File: config.mk
export PLATFORM = asap7
export DESIGN_NAME = mem_stage
export DESIGN_NICKNAME = d
export VERILOG_FILES = /design/src/rtl/mem_stage_pkg.sv /design/src/rtl/mem_align.sv /design/src/rtl/mem_stage.sv
export SDC_FILE = /design/constraint.sdc
export NUM_CORES = 1
export LEC_CHECK = 0
export BUFFER_PORTS_ARGS = -buffer_cell BUFx4_ASAP7_75t_R
export CAP_MARGIN = 0
export CORE_MARGIN = 1.5
export CORE_UTILIZATION = 45
export CORNER = BC
export DETAILED_ROUTE_END_ITERATION = 16
export GPL_TIMING_DRIVEN = 0
export PLACE_DENSITY = 0.7
export SKIP_CTS_REPAIR_TIMING = 1
export SLEW_MARGIN = 20
export SYNTH_ARGS = -nofsm -noshare
export SYNTH_HDL_FRONTEND = slang
export SYNTH_SLANG_ARGS = --single-unit
File: constraint.sdc
# times in ps, capacitances in fF
create_clock -name clk -period 835 [get_ports clk]
set_input_delay 41.75 -clock clk [delete_from_list [all_inputs] [get_ports clk]]
set_output_delay 41.75 -clock clk [all_outputs]
set_load 1 [all_outputs]
File: src/rtl/mem_stage_pkg.sv
// Shared widths, opcodes, FSM encoding and request struct for the MEM stage.
package mem_stage_pkg;

  localparam int WIDTH     = 32;
  localparam int IR_W      = WIDTH;
  localparam int PC_W      = WIDTH - 2;
  localparam int NUM_LANES = WIDTH / 8;

  // Opcodes live in IR[31:26].
  localparam logic [5:0] OP_RTYPE = 6'h00;
  localparam logic [5:0] OP_LD    = 6'h20;  // byte load, sign-extended
  localparam logic [5:0] OP_LH    = 6'h21;  // halfword load, sign-extended
  localparam logic [5:0] OP_LW    = 6'h23;
  localparam logic [5:0] OP_SD    = 6'h28;  // byte store
  localparam logic [5:0] OP_SH    = 6'h29;
  localparam logic [5:0] OP_SW    = 6'h2B;
  localparam logic [5:0] OP_NOP   = 6'h3E;  // matches no WB write case
  localparam logic [5:0] OP_HALT  = 6'h3F;

  localparam logic [IR_W-1:0] NOP = {OP_NOP, 26'd0};

  localparam logic [0:0] ST_IDLE = 1'b0;
  localparam logic [0:0] ST_WAIT = 1'b1;

  typedef enum logic [1:0] {SZ_WORD, SZ_HALF, SZ_BYTE} msize_e;

  typedef struct packed {
    logic                 we;
    logic [PC_W-1:0]      addr;
    logic [NUM_LANES-1:0] be;
    logic [WIDTH-1:0]     wdata;
  } dmem_req_t;

  function automatic logic is_load(input logic [5:0] op);
    return (op == OP_LW) || (op == OP_LH) || (op == OP_LD);
  endfunction

  function automatic logic is_store(input logic [5:0] op);
    return (op == OP_SW) || (op == OP_SH) || (op == OP_SD);
  endfunction

  function automatic logic is_mem(input logic [5:0] op);
    return is_load(op) || is_store(op);
  endfunction

  // Non-memory opcodes report SZ_WORD; callers gate with is_mem().
  function automatic msize_e op_size(input logic [5:0] op);
    case (op)
      OP_LH, OP_SH: return SZ_HALF;
      OP_LD, OP_SD: return SZ_BYTE;
      default:      return SZ_WORD;
    endcase
  endfunction

endpackage

File: src/rtl/mem_align.sv
// Combinational lane logic: byte enables, store replication, misalign
// detect (request side) and lane select + sign-extension (load side).
module mem_align
  import mem_stage_pkg::*;
(
  input  logic [5:0]           op,
  input  logic [1:0]           off,
  input  logic [WIDTH-1:0]     st_data,
  output logic                 misalign,
  output logic [NUM_LANES-1:0] be,
  output logic [WIDTH-1:0]     wdata,
  input  logic [5:0]           ld_op,
  input  logic [1:0]           ld_off,
  input  logic [WIDTH-1:0]     rdata,
  output logic [WIDTH-1:0]     ld_data
);

  msize_e                      sz, ld_sz;
  logic [NUM_LANES-1:0][7:0]   rd_lanes;
  logic [15:0]                 ld_half;
  logic [7:0]                  ld_byte;

  assign sz       = op_size(op);
  assign ld_sz    = op_size(ld_op);
  assign misalign = (sz == SZ_WORD) ? (|off) : (sz == SZ_HALF) ? off[0] : 1'b0;

  // Per-lane enable and store data: halfword repeats every two lanes,
  // byte repeats in every lane.
  for (genvar g = 0; g < NUM_LANES; g++) begin : g_lane
    localparam logic [1:0] LN = 2'(g);
    localparam int         HB = (g % 2) * 8;
    assign be[g] = (sz == SZ_WORD)
                 | ((sz == SZ_HALF) & (off[1] == LN[1]))
                 | ((sz == SZ_BYTE) & (off == LN));
    assign wdata[g*8 +: 8] = (sz == SZ_WORD) ? st_data[g*8 +: 8] :
                             (sz == SZ_HALF) ? st_data[HB +: 8]  : st_data[7:0];
  end

  assign rd_lanes = rdata;
  assign ld_half  = ld_off[1] ? rdata[31:16] : rdata[15:0];
  assign ld_byte  = rd_lanes[ld_off];

  // Pick the addressed lane(s) and sign-extend to the datapath width.
  always_comb begin
    ld_data = rdata;
    case (ld_sz)
      SZ_HALF: ld_data = {{(WIDTH-16){ld_half[15]}}, ld_half};
      SZ_BYTE: ld_data = {{(WIDTH-8){ld_byte[7]}}, ld_byte};
      default: ld_data = rdata;
    endcase
  end

endmodule

File: src/rtl/mem_stage.sv
// MEM pipeline stage: runs loads/stores over a req/ack data-memory port,
// stalls EX while an access is outstanding, registers results for WB.
module mem_stage
  import mem_stage_pkg::*;
(
  input  logic                 clk,
  input  logic                 rst,
  input  logic [IR_W-1:0]      IR_in,
  input  logic [PC_W-1:0]      PC_in,
  input  logic [WIDTH-1:0]     Z_in,
  input  logic [WIDTH-1:0]     B_in,
  output logic                 stall,
  output logic [IR_W-1:0]      IR_out,
  output logic [PC_W-1:0]      PC_out,
  output logic [WIDTH-1:0]     Z_out,
  output logic                 misalign,
  output logic                 dmem_req,
  output logic                 dmem_we,
  output logic [PC_W-1:0]      dmem_addr,
  output logic [NUM_LANES-1:0] dmem_be,
  output logic [WIDTH-1:0]     dmem_wdata,
  input  logic [WIDTH-1:0]     dmem_rdata,
  input  logic                 dmem_ack
);

  logic [0:0]           state_q, state_d;
  logic [IR_W-1:0]      ir_q, ir_d, ir_out_q, ir_out_d;
  logic [PC_W-1:0]      pc_q, pc_d, pc_out_q, pc_out_d;
  logic [WIDTH-1:0]     z_q, z_d, z_out_q, z_out_d;
  logic                 misalign_q, misalign_d, req_q, req_d;
  dmem_req_t            dreq_q, dreq_d;

  logic                 al_mis;
  logic [NUM_LANES-1:0] al_be;
  logic [WIDTH-1:0]     al_wdata, ld_data;
  logic                 op_mem, mem_go;

  mem_align u_align (
    .op      (IR_in[31:26]),
    .off     (Z_in[1:0]),
    .st_data (B_in),
    .misalign(al_mis),
    .be      (al_be),
    .wdata   (al_wdata),
    .ld_op   (ir_q[31:26]),
    .ld_off  (z_q[1:0]),
    .rdata   (dmem_rdata),
    .ld_data (ld_data)
  );

  assign op_mem = is_mem(IR_in[31:26]);
  assign mem_go = (state_q == ST_IDLE) && op_mem && !al_mis;
  // Falls with dmem_ack so EX advances on the completing edge.
  assign stall  = mem_go || ((state_q == ST_WAIT) && !dmem_ack);

  // Next-state: issue, wait for ack, or pass through.
  always_comb begin
    state_d    = state_q;
    ir_d       = ir_q;
    pc_d       = pc_q;
    z_d        = z_q;
    ir_out_d   = ir_out_q;
    pc_out_d   = pc_out_q;
    z_out_d    = z_out_q;
    misalign_d = 1'b0;
    req_d      = req_q;
    dreq_d     = dreq_q;
    if (state_q == ST_IDLE) begin
      if (mem_go) begin
        ir_d     = IR_in;
        pc_d     = PC_in;
        z_d      = Z_in;
        req_d    = 1'b1;
        dreq_d   = '{we: is_store(IR_in[31:26]), addr: Z_in[WIDTH-1:2],
                     be: al_be, wdata: al_wdata};
        ir_out_d = NOP;
        state_d  = ST_WAIT;
      end else if (op_mem) begin
        // Misaligned: no access, WB sees a bubble.
        misalign_d = 1'b1;
        ir_out_d   = NOP;
        pc_out_d   = PC_in;
        z_out_d    = Z_in;
      end else begin
        ir_out_d = IR_in;
        pc_out_d = PC_in;
        z_out_d  = Z_in;
      end
    end else if (dmem_ack) begin
      req_d    = 1'b0;
      ir_out_d = ir_q;
      pc_out_d = pc_q;
      z_out_d  = is_load(ir_q[31:26]) ? ld_data : z_q;
      state_d  = ST_IDLE;
    end
  end

  // State and pipeline-boundary registers; reset abandons any access.
  always_ff @(posedge clk or posedge rst) begin
    if (rst) begin
      state_q    <= ST_IDLE;
      ir_q       <= NOP;
      pc_q       <= '0;
      z_q        <= '0;
      ir_out_q   <= NOP;
      pc_out_q   <= '0;
      z_out_q    <= '0;
      misalign_q <= 1'b0;
      req_q      <= 1'b0;
      dreq_q     <= '0;
    end else begin
      state_q    <= state_d;
      ir_q       <= ir_d;
      pc_q       <= pc_d;
      z_q        <= z_d;
      ir_out_q   <= ir_out_d;
      pc_out_q   <= pc_out_d;
      z_out_q    <= z_out_d;
      misalign_q <= misalign_d;
      req_q      <= req_d;
      dreq_q     <= dreq_d;
    end
  end

  assign IR_out     = ir_out_q;
  assign PC_out     = pc_out_q;
  assign Z_out      = z_out_q;
  assign misalign   = misalign_q;
  assign dmem_req   = req_q;
  assign dmem_we    = dreq_q.we;
  assign dmem_addr  = dreq_q.addr;
  assign dmem_be    = dreq_q.be;
  assign dmem_wdata = dreq_q.wdata;

endmodule
# == Yosys cells after proc, flatten, opt, wreduce, memory -nomap -nowiden ==
# Index checks and enable logic that the tools add are counted.
# totals
output_inout_bits,164
reg_bits,258
in_bits,161
# op_classes
order_cmp,1
n_eq_ne,20
reduce_logical,24
bitwise_logic,14
n_mux,32
# ops
cell,n
2-to-1 mux 32 bit,8
2-to-1 mux 30 bit,3
== test 6 bit (second input constant),11
case mux 32 bit (2 select lines),1
2-to-1 mux 8 bit,5
binary-select mux 8 bit (select 2 bit),1
2-to-1 mux 16 bit,1
2-to-1 mux 1 bit,11
OR reduction 2 bit,5
== test 2 bit (second input constant),4
logical OR 1 bit,8
case mux 2 bit (2 select lines),2
AND 1 bit,6
== test 2 x 1 -> 1 bit (second input constant),3
OR 1 bit,6
AND reduction 2 bit,3
zero test 2 bit,2
!= test 2 bit (second input constant),2
logical AND 1 bit,3
< comparator 2 x 3 -> 1 bit (second input constant),1
zero test 1 bit,2
inverter 1 bit,2
nonzero test 2 bit,1

# == Logic depth before layout (Yosys ltp) ==
# Gate-level depths: netlist of the first run.
# logic_depth
depth_word,10
mapped_depth,10

# == Modules after synthesis ==
# Synthesis of the first run repeated with hierarchy kept, for this count alone.
# unflattened
hier_cells,1350
area_unflattened_um2,185.108
# by_module_without_submodules
module,cells_per_inst,seq_area_each_um2,instances,area_per_inst_um2
mem_stage,1165,86.430,1,167.218
mem_align,185,0.000,1,17.890

# == Worst setup path after synthesis of the first run ==
# No wires, ideal clock.
# synth_timing
path_type,reg2out
startpoint,reg state_q
endpoint,out stall
required_time_ps,793.2
stages_incl_launch_ff,7
arrival_ps,174.5
slack_ps,618.7
path_buffers,2
cell_sequence,DFFASRHQNx1 BUFx3 AND5x1 AND2x4 NOR3x2 INVx2 BUFx2
# synth_via
elab_chain_len,4
# synth_lines
item,line_no,source
"start, declared",mem_stage.sv:26,"logic [0:0] state_q, state_d;"
"start signal, assigned",mem_stage.sv:112,state_q <= state_d;
inverter 1 bit (no line),n/a,
logical AND 1 bit (2 in series),mem_stage.sv:52,assign mem_go = (state_q == ST_IDLE) && op_mem && !al_mis;
logical OR 1 bit (*),mem_stage.sv:54,assign stall = mem_go || ((state_q == ST_WAIT) && !dmem_ack);
"end, declared",mem_stage.sv:12,"output logic stall,"
# Mark *: on every way between the ends. The rest lies on a longest branch, timed or not.

# == Worst setup path in the final report of the first run ==
# Same ends and word-level chain as after synthesis.

==> results of run 1 <==
worst reg2reg max path, delay by kind of cell, from the launching register on:
family	cells	stage delay, ps
flip-flops	1	45
AND/OR/NAND/NOR	4	95
AO/OA/AOI/OAI	1	17
buffers and inverters	3	83
layout by cell type (no fill, tap or decap), types with 37 or more instances in the layout:
cell type / netlist / routed
BUFx4: 0 / 325
BUFx2: 80 / 291
DFFASRHQNx1: 228 / 228
TIEHIx1: 1 / 228
INVx1: 185 / 184
NAND2x1: 136 / 136
OA21x2: 121 / 121
AO21x1: 106 / 106
OA211x2: 82 / 82
OR3x1: 49 / 49
AO221x1: 47 / 47
AOI21x1: 37 / 37
routing by layer:
| layer | GRT usage (%) | up-vias |
|---|---|---|
| M1 | - | 5504 |
| M2 | 26.7 | 8329 |
| M3 | 23.2 | 1256 |
| M4 | 4.57 | 234 |
| M5 | 3.37 | 2 |
| M6 | 0.168 | 0 |
| M7 | 0 | - |
logic make-up (layout without fill, tap and decap cells):
kind of cell	after synthesis	in the layout	share of synthesized area, %
other	1	228	0.0250
AND/OR/NAND/NOR	277	277	14.0
flip-flops	228	228	49.4
buffers and inverters	285	862	9.09
XOR/XNOR	1	1	0.0916
AO/OA/AOI/OAI	440	440	27.4
flip-flops by register name, summed over array words and instances (netlist names):
| register | count |
|---|---|
| IR_out | 32 |
| PC_out | 30 |
| Z_out | 32 |
| dmem_be | 4 |
| dmem_req | 1 |
| dmem_wdata | 32 |
| dmem_we | 1 |
| ir_q | 32 |
| misalign | 1 |
| pc_q | 30 |
| state_q | 1 |
| z_q | 32 |
power by group through the flow:
stage	logic [mW]	clock network [mW]	registers [mW]
floorplan	0.340	0	0.553
global placement	0.518	0	0.561
detailed placement	0.524	0	0.550
CTS	0.527	0.365	0.542
global route	0.572	0.379	0.547
finish	0.547	0.364	0.542
layout make-up:
type	count	area (um2)
Buffer	97	7.64
Clock buffer	42	6.91
Clock inverter	2	0.146
Fill cell	2098	136
Inverter	188	8.30
Multi-Input combinational cell	718	72.6
Sequential cell	228	86.4
Tap cell	144	4.20
Tie cell	228	9.97
Timing Repair Buffer	533	49.5
worst paths after layout:
check	cells after the start	start	end	slack, ps
min reg2reg	1	Z_out[14]	Z_out[14]	39
min in group asynchronous	4	rst	PC_out[9]	8
max	7	state_q	stall	482
max in group asynchronous	5	rst	IR_out[30]	731
min	4	dmem_rdata[12]	Z_out[12]	5
max reg2reg	8	state_q	pc_q[0]	580
==> summary.md, run 1 <==
| Metric | Value |
|---|---|
| Final number of setup-violating endpoints | `0` |
| CP Capture Type | `output pin` |
| Post-synthesis sequential area ratio | `49.4%` |
| Clk pwr share | `25.0%` |
| Total global routing overflow | `0` |
| Sink Count | `228` |
| RSZ-0062 raised after global routing | `false` |
| Dominant cells by area after synthesis | `DFFASRHQNx1 (49%), OA21x2 (7.1%), NAND2x1 (6.8%)` |
| Setup ws final | `482 ps` |
| Count leader, synth | `DFFASRHQNx1` |
| 1st-pass router iterations | `4` |
| Wire length per cell | `2.44 um` |
| CTS tree | `built` |
| Vias in the first global route | `13112` |
| CTS Buffer Depth | `3` |
| Clock latency at the later pin of the worst-skew pair | `76 ps` |
| Final Hold Violating Endpoints | `0` |
| Crit-path max cell delay | `45 ps` |
| CP Class | `flip-flop to output pin` |
| Main synth FF type | `DFFASRHQNx1` |
| Non-Filler Instances | `2180` |
| Pint | `1.02 mW` |
| DP Worst Slack | `552 ps` |
| Die H | `22.7 um` |
| Maximum clock frequency | `2830 MHz` |
| Drt drc | `0` |
| Slowest-stage cell, CP | `DFFASRHQNx1` |
| Crit-path max FO | `11` |
| Dpl cells | `1930` |
| Vias post-DR | `15325` |
| Ys Warns | `1` |
| Nets | `2182` |
| FFs w/ async S/R, synth | `100%` |
| WL M2 | `1.83 mm` |
| Ant. Diodes | `0` |
| Leak | `132 nW` |
| Largest net degree at the start of global routing | `47` |
| Worst setup SP type | `flip-flop` |
| Relative max-transition margin | `68.9%` |
| CP Buf/Inv Count | `4` |
| Die area | `516 um2` |
| # H-tree levels | `1` |
| Largest delay share family, worst path | `buffers and inverters` |
| Routed M4 length | `711 um` |
| Seq cells post-synth | `228` |
| MaxCap Viol Count | `0` |
| Post-DP HPWL | `3.97 mm` |
| Final core occ | `64.3%` |
| Post-route cell area | `246 um2` |
| Placed cell area | `224 um2` |
| Syn avg cell area | `0.142 um2` |
| Post-Syn Instances | `1232` |
| Pwr Density | `5910 mW/mm2` |
| Vias/cell | `7.03` |
| Worst-Margin Slew | `99.5 ps` |
| M3 WL post-DR | `2.52 mm` |
| Placer Congestion | `0.575` |
| DR iter-0 viols | `368` |
| Highest routed layer | `M6` |
| Share of layout cells above drive strength 1 | `47.4%` |
| Number of buffers created by CTS | `27` |
| Critical path arrival | `312 ps` |
| Hold_ws | `4.60 ps` |
| Detailed Route WL | `5.33 mm` |
| Post-synth cell types | `30` |
| Combinational fraction of design power | `37.7%` |
| Routed Antenna Nets | `0` |
| IO Port Bufs | `322` |
| Worst path cell trace | `BUFx3 -> AND5x1 -> AND2x4 -> NOR3x2 -> INVx2 -> BUFx2 -> BUFx4` |
| GRT Total Usage | `11.8%` |
| Clk slew on worst S/H paths | `12 ps` |
| Final count of pins violating max slew | `0` |
| Final Critical Period | `353 ps` |
| Mapped Area | `175 um2` |
| Hold Path Class | `input port to flip-flop` |
| Die width | `22.7 um` |
| CORE AREA | `382 um2` |
| Sw frac | `29.9%` |
| Clock skew | `5.73 ps` |
| Share of power burned in registers | `37.3%` |
| I/O Pins | `325` |
| Outcome | `finished clean` |
| Setup_tns | `0 ps` |
| Clock root buffer | `BUFx4` |
| Peak supply drop | `1.85 mV` |
| CP required | `793 ps` |
| Area Growth Syn to Fin | `40.4%` |
| Initial Util | `45.8%` |
| Top post-synthesis cells by count | `DFFASRHQNx1 (228), INVx1 (185), NAND2x1 (136)` |
| Synth top area share | `49.4%` |
| Synth area leader | `DFFASRHQNx1` |
| Core Rows | `72` |
| Total Power | `1.45 mW` |
| First-pass GRT wire length | `7.63 mm` |
| Final period util | `42.3%` |
| Net Sw Power | `0.435 mW` |
Note: power is estimated with default switching activity, not from simulation.
==> run 2: changes to the inputs <==
==> constraint.sdc (replaced) <==
# times in ps, capacitances in fF
create_clock -name clk -period 340 [get_ports clk]
set_input_delay 17 -clock clk [delete_from_list [all_inputs] [get_ports clk]]
set_output_delay 17 -clock clk [all_outputs]
set_load 1 [all_outputs]
==> run 2 against run 1 <==
Compared with the run above:
- the flow now finishes with violations (hold timing)
- cell count rose by 8.8%
- critical path depth down 1
- die area unchanged
- via count grew 5.3%
- total power grew to 2.6 times the previous value
- sequential power grew 150%
- register-to-register slack worse by 530 ps
- combinational power grew to 2.7 times the previous value
- global-route usage is 0.077 points higher
- clock skew decreased by 0.36 ps
- sequential share of layout area fell by 1.8 points
- utilization is 3.6 points higher
==> summary.md, run 2 (synthesized netlist as in run 1, its figures left out) <==
| Metric | Value |
|---|---|
| CP Buf/Inv Count | `3` |
| Wire length per cell | `2.33 um` |
| Hold_ws | `-26.9 ps` |
| CTS Buffer Depth | `3` |
| CP Launch Point | `state_q` |
| Non-Filler Instances | `2372` |
| Final count of pins violating max slew | `0` |
| Total Power | `3.74 mW` |
| First-pass GRT wire length | `7.67 mm` |
| CTS tree | `built` |
| Most common cell after layout, fill and taps aside | `BUFx2` |
| Final number of setup-violating endpoints | `0` |
| Vias post-DR | `16143` |
| 1st-pass router iterations | `4` |
| Vias/cell | `6.81` |
| Crit-path max FO | `17` |
| Die width | `22.7 um` |
| CP required | `323 ps` |
| FF-to-FF End | `Z_out[14]` |
| Placed cell area | `223 um2` |
| Pwr Density | `14400 mW/mm2` |
| Die H | `22.7 um` |
| Relative max-transition margin | `38.0%` |
| FILL cells | `2004` |
| Number of buffers created by CTS | `27` |
| Leak | `140 nW` |
| Clock skew | `5.37 ps` |
| Die area | `516 um2` |
| Outcome | `complete, but fails checks` |
| Worst setup SP type | `flip-flop` |
| Nets | `2369` |
| Placer Congestion | `0.570` |
| Final period util | `92.6%` |
| M3 WL post-DR | `2.65 mm` |
| Final Hold Violating Endpoints | `93` |
| M2 usage | `26.6%` |
| DR iter-0 viols | `480` |
| RSZ-0062 raised after global routing | `false` |
| Clock root buffer | `BUFx4` |
| Post-DP HPWL | `3.97 mm` |
| WL M2 | `1.85 mm` |
| Maximum clock frequency | `3180 MHz` |
| R2R Path Start | `state_q` |
| Share of layout cells above drive strength 1 | `52.0%` |
| CORE AREA | `382 um2` |
| Initial Util | `45.8%` |
| Worst R2R Path Depth | `9` |
| Dpl cells | `1928` |
| Failing checks | `hold timing` |
| Critical path arrival | `298 ps` |
| Peak supply drop | `3.87 mV` |
| Largest net degree at the start of global routing | `64` |
| Sequential Area | `86.4 um2` |
| Commonest non-fill, non-tap cells in the layout | `BUFx2 (485), BUFx4 (325), DFFASRHQNx1 (228), TIEHIx1 (228), INVx1 (184)` |
| Routed M4 length | `804 um` |
| CP Capture Type | `output pin` |
| Clk slew on worst S/H paths | `12 ps` |
| Crit-path max cell delay | `45 ps` |
| Core Rows | `72` |
| GRT Total Usage | `11.9%` |
| Worst-Margin Slew | `198 ps` |
| MaxCap Viol Count | `0` |
| # H-tree levels | `1` |
| M4 Resource Use GR | `5.56%` |
| IO Port Bufs | `322` |
| Critical Path Sink | `stall` |
| Worst path cell trace | `BUFx3 -> AND5x1 -> AND2x4 -> NOR3x2 -> INVx2 -> BUFx4` |
| Hold Path Class | `input port to flip-flop` |
| R2R Setup Slk | `52 ps` |
| Final core occ | `67.9%` |
| Drt drc | `0` |
| Largest delay share family, worst path | `buffers and inverters` |
| I/O Pins | `325` |
| Area Growth Syn to Fin | `48.2%` |
| M3 Usage GRT | `23.0%` |
| GR peak layer | `M2` |
| CP Depth | `6` |
| Ant. Diodes | `0` |
| CP Class | `flip-flop to output pin` |
| Clock latency at the later pin of the worst-skew pair | `75 ps` |
| Final Critical Period | `315 ps` |
| Vias in the first global route | `13308` |
| Routed Antenna Nets | `0` |
| Footprint of the multi-input gates | `72.6 um2` |
| Post-route cell area | `259 um2` |
| Slowest-stage cell, CP | `DFFASRHQNx1` |
| Detailed Route WL | `5.53 mm` |
| Sink Count | `228` |
| Total global routing overflow | `0` |
## run 2: cell types whose count changed in the layout (fill, tap and decap cells not counted), sizes merged
cell  delta
INV      -1
BUF    +193
## run 2: per-layer routing
layer,vias up,share of wire [%]
M7,-,0
M6,0,0
M5,0,4.1
M4,245,15
M3,1329,48
M2,8687,33
M1,5882,-
## run 2: worst register-to-register path, stage delays in order (launching register included)
cell and delay (ps):
DFFASRHQNx1 45, BUFx3 24, AND5x1 41, AND2x4 25
NOR3x2 20, INVx2 31, BUFx2 40, AOI21x1 18
AOI22x1 12, BUFx2 16
## run 2: how the worst min path moves through the flow
| stage | from | end | slack, ps | cells past startpoint |
|---|---|---|---|---|
| final | B_in[9] | dmem_wdata[9] | -27 | 4 |
| after global routing | B_in[9] | dmem_wdata[9] | -31 | 4 |
| after CTS | rst | dmem_wdata[11] | -49 | 2 |
| after detailed placement | rst | dmem_wdata[11] | 33 | 2 |
| after global placement | IR_in[22] | IR_out[22] | 38 | 2 |
| after floorplan | IR_in[31] | IR_out[31] | 19 | 1 |
## run 2: power breakdown
part / switching, mW / internal [mW] / total (mW)
Clock: 0.374 / 0.550 / 0.924
Combinational: 0.614 / 0.872 / 1.49
Sequential: 0.129 / 1.21 / 1.33
## run 2: cell type report
class,instances,share of cell area (%)
Tie cell,228,3.85
Multi-Input combinational cell,718,28.0
Buffer,96,2.92
Clock buffer,48,2.85
Sequential cell,228,33.3
Tap cell,144,1.62
Inverter,188,3.22
Clock inverter,1,0.0281
Timing Repair Buffer,721,24.2
## run 2: stage by stage
stage | setup slack [ps] | setup TNS (ps) | hold WS (ps)
CTS | 6.62 | 0 | -49.4
detailed placement | 90.0 | 0 | 32.7
global route | 10.3 | 0 | -31.4
global placement | -100 | -885 | 38.2
floorplan | 19.4 | 0 | 19.3
finish | 25.1 | 0 | -26.9
